`src/rtl/mux_pkg.sv`:
```
`default_nettype none
// ============================================================================
// Module      : mux_pkg
// Description : Shared types and constants for the mux select sequencer:
//               FSM state encoding, data/select/counter widths and the
//               select stepping helper.
// Revision    : 1.0 - initial release
// ============================================================================
package mux_pkg;

    localparam int C_DATA_W = 8;
    localparam int C_SEL_W  = 3;
    localparam int C_CNT_W  = 4;

    localparam logic [C_SEL_W-1:0] C_SEL_MAX = 3'd7;
    localparam logic [C_SEL_W-1:0] C_SEL_MIN = 3'd0;

    typedef enum logic [0:0] {
        ST_IDLE  = 1'b0,
        ST_SHIFT = 1'b1
    } state_t;

    // Next select value: count down for MSB-first order, up otherwise.
    function automatic logic [C_SEL_W-1:0] sel_step(
        input logic [C_SEL_W-1:0] sel,
        input logic               down
    );
        return down ? (sel - C_SEL_W'(1)) : (sel + C_SEL_W'(1));
    endfunction

endpackage
`default_nettype wire

```
`src/rtl/mux_sel_sequencer.sv`:
```
`default_nettype none
// ============================================================================
// Module      : mux_sel_sequencer
// Description : Serializes an 8-bit word by walking the select of an external
//               8:1 mux across the word and sampling the returned bit. Each
//               select value is held for BIT_CYCLES clocks; words may be
//               streamed back-to-back with no gap. Supports synchronous flush
//               of the word in progress.
// Revision    : 1.0 - initial release
// ============================================================================
module mux_sel_sequencer
    import mux_pkg::*;
#(
    parameter int BIT_CYCLES = 1,
    parameter int MSB_FIRST  = 0
) (
    input  logic                clk,
    input  logic                rst_n,
    input  logic                in_valid,
    output logic                in_ready,
    input  logic [C_DATA_W-1:0] in_data,
    input  logic                flush,
    output logic [C_DATA_W-1:0] a,
    output logic [C_SEL_W-1:0]  s,
    input  logic                mux_out,
    output logic                ser_bit,
    output logic                ser_valid,
    output logic                ser_last,
    output logic                busy
);

    // Last count value of a bit period and the select loaded at word start.
    localparam logic [C_CNT_W-1:0] C_CNT_LAST  = C_CNT_W'(BIT_CYCLES - 1);
    localparam logic [C_SEL_W-1:0] C_SEL_FIRST = (MSB_FIRST != 0) ? C_SEL_MAX : C_SEL_MIN;
    localparam logic [C_SEL_W-1:0] C_IDX_LAST  = 3'd7;
    localparam logic               C_SEL_DOWN  = (MSB_FIRST != 0);

    state_t              r_state;
    logic [C_CNT_W-1:0]  r_cnt;
    logic [C_SEL_W-1:0]  r_idx;
    logic [C_DATA_W-1:0] r_a;
    logic [C_SEL_W-1:0]  r_s;
    logic                r_ser_bit;
    logic                r_ser_valid;
    logic                r_ser_last;

    state_t              w_state_nxt;
    logic [C_CNT_W-1:0]  w_cnt_nxt;
    logic [C_SEL_W-1:0]  w_idx_nxt;
    logic [C_DATA_W-1:0] w_a_nxt;
    logic [C_SEL_W-1:0]  w_s_nxt;
    logic                w_ser_bit_nxt;
    logic                w_ser_valid_nxt;
    logic                w_ser_last_nxt;

    logic                w_period_end;
    logic                w_word_end;
    logic                w_accept;

    // A bit period ends when the counter reaches its last value while shifting;
    // the word ends on the period end of the eighth bit. A flush suppresses
    // both, so it also withholds the back-to-back ready.
    assign w_period_end = (r_state == ST_SHIFT) && (r_cnt == C_CNT_LAST) && !flush;
    assign w_word_end   = w_period_end && (r_idx == C_IDX_LAST);
    assign in_ready     = (r_state == ST_IDLE) || w_word_end;
    assign w_accept     = in_valid && in_ready;

    assign a         = r_a;
    assign s         = r_s;
    assign ser_bit   = r_ser_bit;
    assign ser_valid = r_ser_valid;
    assign ser_last  = r_ser_last;
    assign busy      = (r_state == ST_SHIFT);

    // Next-state and datapath update: sample/step, flush abort, word reload.
    always_comb begin
        w_state_nxt     = r_state;
        w_cnt_nxt       = r_cnt;
        w_idx_nxt       = r_idx;
        w_a_nxt         = r_a;
        w_s_nxt         = r_s;
        w_ser_bit_nxt   = r_ser_bit;
        w_ser_valid_nxt = 1'b0;
        w_ser_last_nxt  = 1'b0;

        case (r_state)
            ST_IDLE: begin
                // Loading is handled below, shared with the back-to-back path.
            end

            ST_SHIFT: begin
                if (flush) begin
                    // Abort: a and s hold, no sample this cycle.
                    w_state_nxt = ST_IDLE;
                    w_cnt_nxt   = '0;
                    w_idx_nxt   = '0;
                end else if (w_period_end) begin
                    w_ser_bit_nxt   = mux_out;
                    w_ser_valid_nxt = 1'b1;
                    w_cnt_nxt       = '0;
                    w_idx_nxt       = r_idx + C_SEL_W'(1);
                    if (r_idx == C_IDX_LAST) begin
                        // Select is left on the final bit; only a reload moves it.
                        w_ser_last_nxt = 1'b1;
                        w_state_nxt    = ST_IDLE;
                    end else begin
                        w_s_nxt = sel_step(r_s, C_SEL_DOWN);
                    end
                end else begin
                    w_cnt_nxt = r_cnt + C_CNT_W'(1);
                end
            end

            default: begin
                w_state_nxt = ST_IDLE;
                w_cnt_nxt   = '0;
                w_idx_nxt   = '0;
            end
        endcase

        // Accepting a word overrides the end-of-word return to idle.
        if (w_accept) begin
            w_state_nxt = ST_SHIFT;
            w_a_nxt     = in_data;
            w_s_nxt     = C_SEL_FIRST;
            w_cnt_nxt   = '0;
            w_idx_nxt   = '0;
        end
    end

    // State and datapath registers with asynchronous reset.
    always_ff @(posedge clk or negedge rst_n) begin
        if (!rst_n) begin
            r_state     <= ST_IDLE;
            r_cnt       <= '0;
            r_idx       <= '0;
            r_a         <= '0;
            r_s         <= '0;
            r_ser_bit   <= 1'b0;
            r_ser_valid <= 1'b0;
            r_ser_last  <= 1'b0;
        end else begin
            r_state     <= w_state_nxt;
            r_cnt       <= w_cnt_nxt;
            r_idx       <= w_idx_nxt;
            r_a         <= w_a_nxt;
            r_s         <= w_s_nxt;
            r_ser_bit   <= w_ser_bit_nxt;
            r_ser_valid <= w_ser_valid_nxt;
            r_ser_last  <= w_ser_last_nxt;
        end
    end

endmodule
`default_nettype wire

```
`config.mk`:
```
export PLATFORM = asap7
export DESIGN_NAME = mux_sel_sequencer
export DESIGN_NICKNAME = d
export VERILOG_FILES = /design/src/rtl/mux_pkg.sv /design/src/rtl/mux_sel_sequencer.sv
export SDC_FILE = /design/constraint.sdc
export NUM_CORES = 1
export LEC_CHECK = 0
export BUFFER_PORTS_ARGS = -buffer_cell BUFx2_ASAP7_75t_R
export CAP_MARGIN = 20
export CORE_MARGIN = 0.5
export CORE_UTILIZATION = 40
export CORNER = BC
export DETAILED_ROUTE_END_ITERATION = 6
export HOLD_SLACK_MARGIN = 8.0
export PLACE_DENSITY_LB_ADDON = 0.2
export SLEW_MARGIN = 10
export SYNTH_ARGS = -nofsm -noshare
export SYNTH_HDL_FRONTEND = slang
export SYNTH_SLANG_ARGS = --single-unit
```
`constraint.sdc`:
```
# times in ps, capacitances in fF
create_clock -name clk -period 190 [get_ports clk]
set_input_delay 38 -clock clk [delete_from_list [all_inputs] [get_ports clk]]
set_output_delay 38 -clock clk [all_outputs]
set_load 1 [all_outputs]
```
==> key figures, run 1 <==
Logic synthesis
  • Netlist cell types: 25
  • Register area share after synthesis: 49.5%
  • Mean Syn Cell Area: 0.144 sq um
  • Xor/xnor share of the synthesized area: 5.71%
  • Post-Syn Area: 16.8 sq um
  • Gate count of the mapped netlist: 117
  • Fraction of the mapped netlist area in compound gates: 17.0%
  • Largest area contributor in the netlist: DFFASRHQNx1
  • Largest family of logic cells by synthesized area: simple AND/OR/NAND/NOR gates
  • Adder-cell share of the synthesized area: 0%
  • Yosys top cell area share: 49.5%
  • Register bit total from synthesis: 22
  • Largest cells by area after synthesis: DFFASRHQNx1 50%, INVx1 5.7%, OA21x2 5.5%, XNOR2x2 4.8%, AND2x2 4.7%
  • YS warnings: 1
  • Simple-gate share of the synthesized area: 18.0%

Cells and area
  • Fraction of layout cells with a size suffix above 1: 46.9%
  • Area of the multi-input gates: 6.98 sq um
  • Fill count: 226
  • Design Area, Final: 22.3 sq um
  • Reg area: 8.34 sq um
  • N_diodes: 0
  • Area Growth Syn to Fin: 32.3%
  • Final net count: 194

Global route
  • GRT Util Overall: 6.81%
  • Vias in the first global route: 1,126
  • Grt ovf: 0
  • Largest net degree at the start of global routing: 23
  • First-pass GRT wire length: 497 um

Detailed routing
  • Via count: 1,228
  • Wire length on M3: 151 um
  • DRC Markers: 0
  • DRT Wirelength: 301 um
  • Highest routed layer: M5
  • Wl on M2: 114 um
  • Vias/cell: 5.46
  • M4 routed WL: 23 um
  • Per-cell routed wire length: 1.34 um
  • Antenna-violating nets left: 0
  • Initial drt markers: 22
  • DR pass1 iterations: 2

STA
  • Post-Route Setup TNS: -6.42 ps
  • Slew Viols, Final: 0
  • Setup WS post-layout: -6.42 ps
  • Final Critical Period: 196 ps
  • Fmax: 5090 MHz
  • Count of final setup violators: 1
  • RSZ-0062 raised after global routing: yes
  • Slew Limit Headroom: 77.3%
  • Period utilization: 103%
  • Worst-margin pin slew: 72.6 ps
  • Hold WS: 13.4 ps
  • Fin. Hold Viols: 0
  • Clock skew: 2.69 ps

Setup path
  • R2r setup slk: 2 ps
  • Crit path capture type: primary output
  • WP data required: 152 ps
  • CP Launch Type: flop
  • CP arrival: 158 ps
  • Crit-path max FO: 3
  • Crit path kind: reg2out

Die
  • Initial core utilization: 42.2%
  • Die ar.: 56.1 sq um
  • Die H: 7.49 um
  • I/O Pins: 29
  • Placement Rows: 23
  • Core area: 39.9 sq um
  • Width of the die: 7.49 um

CTS
  • Clk Latency, worst-skew pair: 34 ps
  • Clock Sinks: 22
  • CTS Root Cell: BUFx2
  • CTS Buf Count: 3
  • H-tree depth: 1
  • CTS tree: done
  • Clock buffer depth: 2
  • Clock transition at path regs: 25 ps

Pwr
  • Total power: 454 uW
  • Maximum vdd drop: 5510 uV
  • Power Density: 20,400 nW/um^2
  • LEAKAGE: 11.5 nW

Place
  • HPWL after detailed placement: 224 um
  • Area of placed instances: 21.5 sq um
  • GP Congestion: 0.505
  • Port Buffers: 28
  • Pre-CTS WS: 12.8 ps

Worst hold path
  • HP Class: in2reg

Status
  • Failing checks: setup timing
  • Outcome: complete, but fails checks

Flow run
  • Max-cap violation count: 0
critical path: stages, from the launching register on:
cell and delay (ps):
DFFASRHQNx1 46, AND4x2 31, AND3x4 21, OR2x2 14, BUFx3 12
cell families (layout without fill, tap and decap cells):
family,count (synthesis),in the layout
other cells,1,22
buf+inv,28,69
simple gates,32,32
compound gates,28,28
xor+xnor,6,6
flops,22,22
cells in the final DEF (no fill, tap or decap), types with 2 or more instances in the layout:
master and n:
AND2x2 9, XNOR2x2 5, AND4x1 2, AO21x1 6, OA211x2 2, TIEHIx1 22, AND5x1 2, AOI21x1 2
AO21x2 7, OA21x2 9, NOR2x1 4, BUFx2 31, BUFx3 14, AND3x1 2, DFFASRHQNx1 22, INVx1 22
OR3x1 5, NAND2x1 3
flip-flops by register name, summed over array words and instances, names as in the netlist:
signal,flops
ser_bit,1
r_cnt,4
r_idx,3
ser_valid,1
a,8
busy,1
s,3
ser_last,1
Yosys cell counts:
cell type and n:
OA211x2 2, NOR3x1 1, AO21x1 6, INVx2 1
AOI21x1 2, TIEHIx1 1, AO32x1 1, BUFx6f 3
XOR2x2 1, NAND2x1 3, AND2x2 9, AND3x1 3
OAI21x1 1, OR2x2 1, DFFASRHQNx1 22, BUFx2 2
NOR2x1 4, AO21x2 7, AND4x1 3, NOR2x2 1
OR3x1 5, AND5x1 2, INVx1 22, OA21x2 9
XNOR2x2 5
per-stage QoR:
stage / util [%] / std cells
final: 55.8 / 225
after global routing: 55.8 / 225
after CTS: 55.3 / 222
after detailed placement: 53.8 / 216
after global placement: 53.8 / 216
after floorplan: - / 138
per-layer routing:
| layer | vias to the layer above | track usage (%) |
|---|---|---|
| M1 | 477 | - |
| M2 | 672 | 14.5 |
| M3 | 63 | 14.0 |
| M4 | 16 | 2.21 |
| M5 | 0 | 2.56 |
| M6 | 0 | 0 |
| M7 | - | 0 |
timing repair:
item	4_1_cts	5_1_grt
hold buffers	0	1
endpoints found under the hold margin	0	1
setup endpoints to repair	1	2
setup buffers	3	3
pin swaps	1	3
gates resized for setup	2	1
report_power, final:
part	total [mW]	leakage [nW]	switching, mW	internal (mW)
sequential	0.189	2.39	0.0164	0.173
combinational	0.194	9.01	0.0906	0.104
clock	0.0709	0.130	0.0492	0.0217
area by class of cell:
class | count | share of cell area [%]
clock buffer | 3 | 0.982
inverter | 23 | 4.58
multi-input combinational | 66 | 31.3
sequential | 22 | 37.4
tap | 46 | 6.02
tie | 22 | 4.32
timing repair buffer | 43 | 15.3
path summary, 6_finish.rpt:
check,start,end,cells past startpoint
max,r_cnt[2],in_ready,4
min,mux_out,ser_bit,2
max reg2reg,r_idx[2],a[3],6
min reg2reg,s[1],s[1],1
max in group asynchronous,rst_n,r_idx[0],2
min in group asynchronous,rst_n,a[1],2
Note: power is estimated with default switching activity, not from simulation.
==> inputs of run 2 (changes only) <==
==> constraint.sdc (replaced) <==
# times in ps, capacitances in fF
create_clock -name clk -period 190 [get_ports clk]
set_input_delay 47.5 -clock clk [delete_from_list [all_inputs] [get_ports clk]]
set_output_delay 47.5 -clock clk [all_outputs]
set_load 1 [all_outputs]
==> run 2 against run 1 <==
- the flow still finishes with violations (setup timing)
- first-iteration DRC count rose by 18%
- clock skew increased by 0.91 ps
- core utilization shrank 0.073 points
- flip-flop and latch count stayed put
- clock power is 14% higher
- worst setup slack got worse by 8.7 ps
- die area is the same
==> key figures, run 2 (synthesized netlist as in run 1, its figures left out) <==
Status
  • Outcome: complete, but fails checks
  • Failing checks: setup timing

Place
  • Pre-CTS WS: 11.2 ps
  • HPWL after detailed placement: 225 um
  • GP Congestion: 0.489
  • Port Buffers: 28

Cells and area
  • Area Growth Syn to Fin: 32.1%
  • Final net count: 194
  • Fraction of layout cells with a size suffix above 1: 46.1%
  • Commonest non-fill, non-tap cell in the layout: BUFx2
  • N_diodes: 0
  • Leading cell types in the layout, fill and taps excluded: 30 x BUFx2, 22 x INVx1, 22 x DFFASRHQNx1, 22 x TIEHIx1, 15 x BUFx3
  • Fill count: 237
  • Number of flip-flops in the largest register: 8

CTS
  • H-tree depth: 1
  • CTS Root Cell: BUFx2
  • CTS Hold Bufs: 0
  • CTS Buf Count: 3
  • Clock buffer depth: 2
  • Clock Sinks: 22
  • Clk Latency, worst-skew pair: 36 ps
  • Clock transition at path regs: 27 ps
  • CTS tree: done

Detailed routing
  • DR pass1 iterations: 2
  • Per-cell routed wire length: 1.31 um
  • Vias/cell: 5.44
  • DRT Wirelength: 297 um
  • Antenna-violating nets left: 0
  • M4 routed WL: 23 um
  • Initial drt markers: 26
  • Wl on M2: 112 um
  • Wire length on M3: 151 um
  • Via count: 1,230
  • DRC Markers: 0

Setup path
  • Crit-path max cell delay: 47 ps
  • Critical path cell sequence: AND4x1 > AND3x1 > OR2x2 > BUFx3
  • CP max-delay cell: DFFASRHQNx1
  • Crit-path max FO: 2
  • Crit path capture type: primary output
  • Worst R2R Start: r_cnt[1]
  • WP data required: 143 ps
  • CP Launch Type: flop
  • Crit path kind: reg2out
  • Beginning of the critical path: r_cnt[1]
  • CP arrival: 158 ps
  • Worst path bufs/invs: 1
  • Cell family with most CP delay: simple AND/OR/NAND/NOR gates

Global route
  • GRT Util Overall: 6.93%
  • Vias in the first global route: 1,213
  • M4 Track Usage GR: 2.29%
  • First-pass GRT wire length: 500 um
  • Largest net degree at the start of global routing: 23
  • Grt ovf: 0
  • M2 usage: 14.8%
  • GR M3 Demand/Resource: 14.1%
  • Grt peak-use layer: M2

Pwr
  • Clock share of power: 17.2%
  • Net Switching: 164 uW
  • Comb pwr share: 42.4%
  • Power Density: 21,100 nW/um^2
  • Internal: 304 uW
  • Switching Share: 35.0%
  • Total power: 469 uW
  • Maximum vdd drop: 5790 uV
  • LEAKAGE: 11.5 nW
  • Seq pwr share: 40.4%

Worst hold path
  • HP Class: in2async

STA
  • Post-Route Setup TNS: -15.1 ps
  • Slew Limit Headroom: 77.1%
  • Fmax: 4870 MHz
  • Final Critical Period: 205 ps
  • Fin. Hold Viols: 0
  • Worst-margin pin slew: 73.1 ps
  • Slew Viols, Final: 0
  • Hold WS: 17.5 ps
  • RSZ-0062 raised after global routing: yes
  • Clock skew: 3.61 ps
  • Count of final setup violators: 1
  • Setup WS post-layout: -15.1 ps
  • Period utilization: 108%

Flow run
  • Max-cap violation count: 0

Die
  • Die H: 7.49 um
  • Core area: 39.9 sq um
  • Placement Rows: 23
  • Initial core utilization: 42.2%
  • Width of the die: 7.49 um
  • I/O Pins: 29
  • Die ar.: 56.1 sq um
-- run 2: cell types whose count changed in the layout (fill, tap and decap cells not counted), sizes merged --
cell,change
INV,+1
-- run 2: final cells by class --
class	instances	area, sq um	share of cell area (%)
sequential	22	8.34	37.5
clock buffer	3	0.219	0.983
multi-input combinational	66	6.85	30.8
timing repair buffer	43	3.43	15.4
tie	22	0.962	4.33
inverter	23	1.04	4.65
clock inverter	1	0.0729	0.328
tap	46	1.34	6.03
-- run 2: power groups by stage --
stage	Combinational (mW)	Clock [mW]	Sequential [mW]
floorplan	0.132	0	0.197
global placement	0.189	0	0.194
detailed placement	0.191	0	0.194
CTS	0.197	0.0839	0.190
global route	0.207	0.0882	0.191
finish	0.199	0.0805	0.189
-- run 2: worst paths after layout --
check                                 to  slack (ps)  cells past startpoint
worst min register to register      s[1]          40                      1
worst max-delay path            in_ready         -15                      4
worst min-delay path                a[7]          17                      1
min in group clk                 ser_bit          21                      2
worst max register to register      s[2]           4                      6
max in group asynchronous           a[0]         157                      1
-- run 2: metal layers --
layer  share of wire (%)  vias up
M6                     0        0
M3                    51       63
M2                    38      673
M5                   3.0        0
M4                   7.7       16
M1                     -      478
M7                     0        -
-- run 2: per-stage QoR --
stage	utilization, %	cells	area, sq um
6_report	55.8	226	22.2
5_1_grt	55.8	226	22.2
4_1_cts	55.3	224	22.1
3_5_place_dp	53.4	215	21.3
3_3_place_gp	53.4	215	21.3
2_1_floorplan	-	138	17.8
-- run 2: what timing repair did --
action | in CTS | in global routing
pin swaps | 3 | 1
endpoints found under the setup margin | 1 | 2
setup buffers | 5 | 2
resized for setup | 1 | 1
==> inputs of run 3 (changes only) <==
--- a/config.mk
+++ b/config.mk
@@ -5,6 +5,7 @@
 export SDC_FILE = /design/constraint.sdc
 export NUM_CORES = 1
 export LEC_CHECK = 0
+export ABC_AREA = 1
 export BUFFER_PORTS_ARGS = -buffer_cell BUFx2_ASAP7_75t_R
 export CAP_MARGIN = 20
 export CORE_MARGIN = 0.5
==> constraint.sdc (replaced) <==
# times in ps, capacitances in fF
create_clock -name clk -period 192 [get_ports clk]
set_input_delay 48 -clock clk [delete_from_list [all_inputs] [get_ports clk]]
set_output_delay 48 -clock clk [all_outputs]
set_load 1 [all_outputs]
==> run 3 against run 2 <==
- the flow still finishes with violations (setup timing)
- core utilization barely moved
- clock-buffer cell count rose by 1
- synthesized area rose by 4.8%
- design area rose by 6.9%
- sequential power rose by 16%
- synthesized cell count rose by 1.7%
- register-to-register slack improved by 2 ps
==> key figures, run 3 <==
Status
  • Outcome: complete, but fails checks
  • Failing checks: setup timing

Setup path
  • FF-to-FF End: a[5]
  • Critical path cell sequence: NAND2x2 > NOR2x2 > NAND2x2 > OAI21x1 > BUFx3
  • Crit-path most repeated cell: NAND2x2
  • Worst R2R Start: r_idx[0]
  • Crit path kind: reg2out
  • Crit path capture type: primary output
  • CP max-delay cell: DFFASRHQNx1
  • CP arrival: 154 ps
  • Worst R2R Path Depth: 9
  • R2r setup slk: 5 ps
  • Crit-path max FO: 3
  • WP data required: 144 ps
  • CP Launch Type: flop
  • Crit-path max cell delay: 56 ps

Cells and area
  • N_diodes: 0
  • Fraction of layout cells with a size suffix above 1: 44.4%
  • Fin cells: 235
  • Design Area, Final: 23.8 sq um
  • Leading cell types in the layout, fill and taps excluded: 30 x BUFx2, 22 x DFFASRHQNx1, 22 x TIEHIx1
  • Commonest non-fill, non-tap cell in the layout: BUFx2
  • Number of flip-flops in the largest register: 8
  • Area Growth Syn to Fin: 34.8%
  • Final net count: 201

CTS
  • Clk Latency, worst-skew pair: 35 ps
  • CTS Buf Count: 3
  • Clock Sinks: 22
  • Clock transition at path regs: 27 ps
  • CTS tree: done
  • CTS Hold Bufs: 0
  • CTS Root Cell: BUFx2
  • Clock buffer depth: 2
  • H-tree depth: 1

STA
  • Setup WS post-layout: -9.53 ps
  • RSZ-0062 raised after global routing: yes
  • Worst-margin pin slew: 69.3 ps
  • Slew Limit Headroom: 78.3%
  • Slew Viols, Final: 0
  • Hold WS: 17.8 ps
  • Count of final setup violators: 1
  • Fmax: 4960 MHz
  • Period utilization: 105%
  • Fin. Hold Viols: 0
  • Post-Route Setup TNS: -9.53 ps
  • Clock skew: 2.78 ps
  • Final Critical Period: 202 ps

Detailed routing
  • Per-cell routed wire length: 1.20 um
  • DRC Markers: 0
  • Vias/cell: 4.94
  • Via count: 1,162
  • DR pass1 iterations: 2
  • DRT Wirelength: 282 um
  • Initial drt markers: 8
  • Antenna-violating nets left: 0

Die
  • Width of the die: 7.64 um
  • Core area: 42.7 sq um
  • Die H: 7.64 um
  • I/O Pins: 29
  • Placement Rows: 24
  • Initial core utilization: 41.4%
  • Die ar.: 58.4 sq um

Logic synthesis
  • Register bit total from synthesis: 22
  • Largest cells by area after synthesis: DFFASRHQNx1 47%, NAND2x1 6.9%, XOR2x2 6.4%, OAI21x1 5.3%, OA21x2 5.2%
  • Commonest cells in the netlist: 22 x DFFASRHQNx1, 20 x INVx1, 14 x NAND2x1, 10 x NOR2x1, 9 x OA21x2
  • Most common cell in the netlist: DFFASRHQNx1
  • Gate count of the mapped netlist: 119
  • Yosys top cell area share: 47.2%
  • Main synth FF type: DFFASRHQNx1
  • Netlist cell types: 23
  • Mean Syn Cell Area: 0.148 sq um
  • YS warnings: 1
  • Largest area contributor in the netlist: DFFASRHQNx1
  • Register area share after synthesis: 47.2%
  • Async set-reset flop share out of synthesis: 100%
  • Post-Syn Area: 17.7 sq um

Global route
  • Vias in the first global route: 1,209
  • Largest net degree at the start of global routing: 23
  • First-pass GRT wire length: 485 um
  • GRT Util Overall: 6.57%
  • Grt ovf: 0

Place
  • Inst Count DP: 220
  • Port Buffers: 28
  • Area of placed instances: 22.4 sq um
  • HPWL after detailed placement: 218 um
  • GP Congestion: 0.500

Worst hold path
  • HP Class: in2async

Pwr
  • Power Density: 24,800 nW/um^2
  • LEAKAGE: 12.1 nW
  • Maximum vdd drop: 4400 uV

Flow run
  • Max-cap violation count: 0
-- run 3: worst max path at each step --
stage	start	to	slack (ps)	depth (start not counted)
2_1_floorplan	r_cnt[2]	s[0]	6	7
3_3_place_gp	r_cnt[0]	s[1]	12	7
3_5_place_dp	r_cnt[0]	s[1]	10	7
4_1_cts	r_cnt[1]	in_ready	-12	5
5_1_grt	r_cnt[1]	in_ready	-15	5
6_report	r_cnt[1]	in_ready	-10	5
-- run 3: timing repair --
item                       4_1_cts  5_1_grt
resized for setup                1        1
cloned                           0        0
setup buffers                    8        3
pin swaps                        4        3
setup endpoints to repair        1        9
-- run 3: area by class of cell --
type / instances / area (sq um)
timing repair buffer: 45 / 3.60
fill: 233 / 18.9
clock buffer: 4 / 0.394
multi-input combinational: 69 / 7.93
inverter: 25 / 1.17
sequential: 22 / 8.34
tap: 48 / 1.40
tie: 22 / 0.962
-- run 3: metrics by stage --
| step | util (%) | setup WS [ps] | power, mW |
|---|---|---|---|
| 5_1_grt | 55.7 | -14.9 | 0.609 |
| 2_1_floorplan | - | 5.59 | 0.403 |
| 6_report | 55.7 | -9.53 | 0.590 |
| 3_5_place_dp | 52.4 | 9.99 | 0.462 |
| 4_1_cts | 55.0 | -12.0 | 0.579 |
| 3_3_place_gp | 52.4 | 11.9 | 0.459 |
-- run 3: worst max-delay path, delay by kind of cell, from the launching register on --
kind / cells / cell delay (ps)
AO/OA/AOI/OAI: 1 / 9
buffers and inverters: 1 / 15
flip-flops: 1 / 56
AND/OR/NAND/NOR: 3 / 37
-- run 3: kinds of logic after synthesis --
| logic type | synth area share (%) |
|---|---|
| compound gates | 13.6 |
| other cells | 0.248 |
| simple gates | 24.6 |
| buf+inv | 7.93 |
| xor+xnor | 6.36 |
| flops | 47.2 |
-- run 3: routing by layer --
| layer | wire length (um) | track usage (%) | vias up |
|---|---|---|---|
| M1 | - | - | 471 |
| M2 | 101 | 13.6 | 619 |
| M3 | 148 | 13.8 | 51 |
| M4 | 17 | 1.80 | 21 |
| M5 | 14 | 2.65 | 0 |
| M6 | 0 | 0 | 0 |
| M7 | 0 | 0 | - |
-- run 3: power by group --
part / switching [mW] / internal [mW] / total [mW]
clock network: 0.0512 / 0.0447 / 0.0959
registers: 0.0330 / 0.187 / 0.220
logic: 0.124 / 0.150 / 0.274
total: 0.209 / 0.382 / 0.590
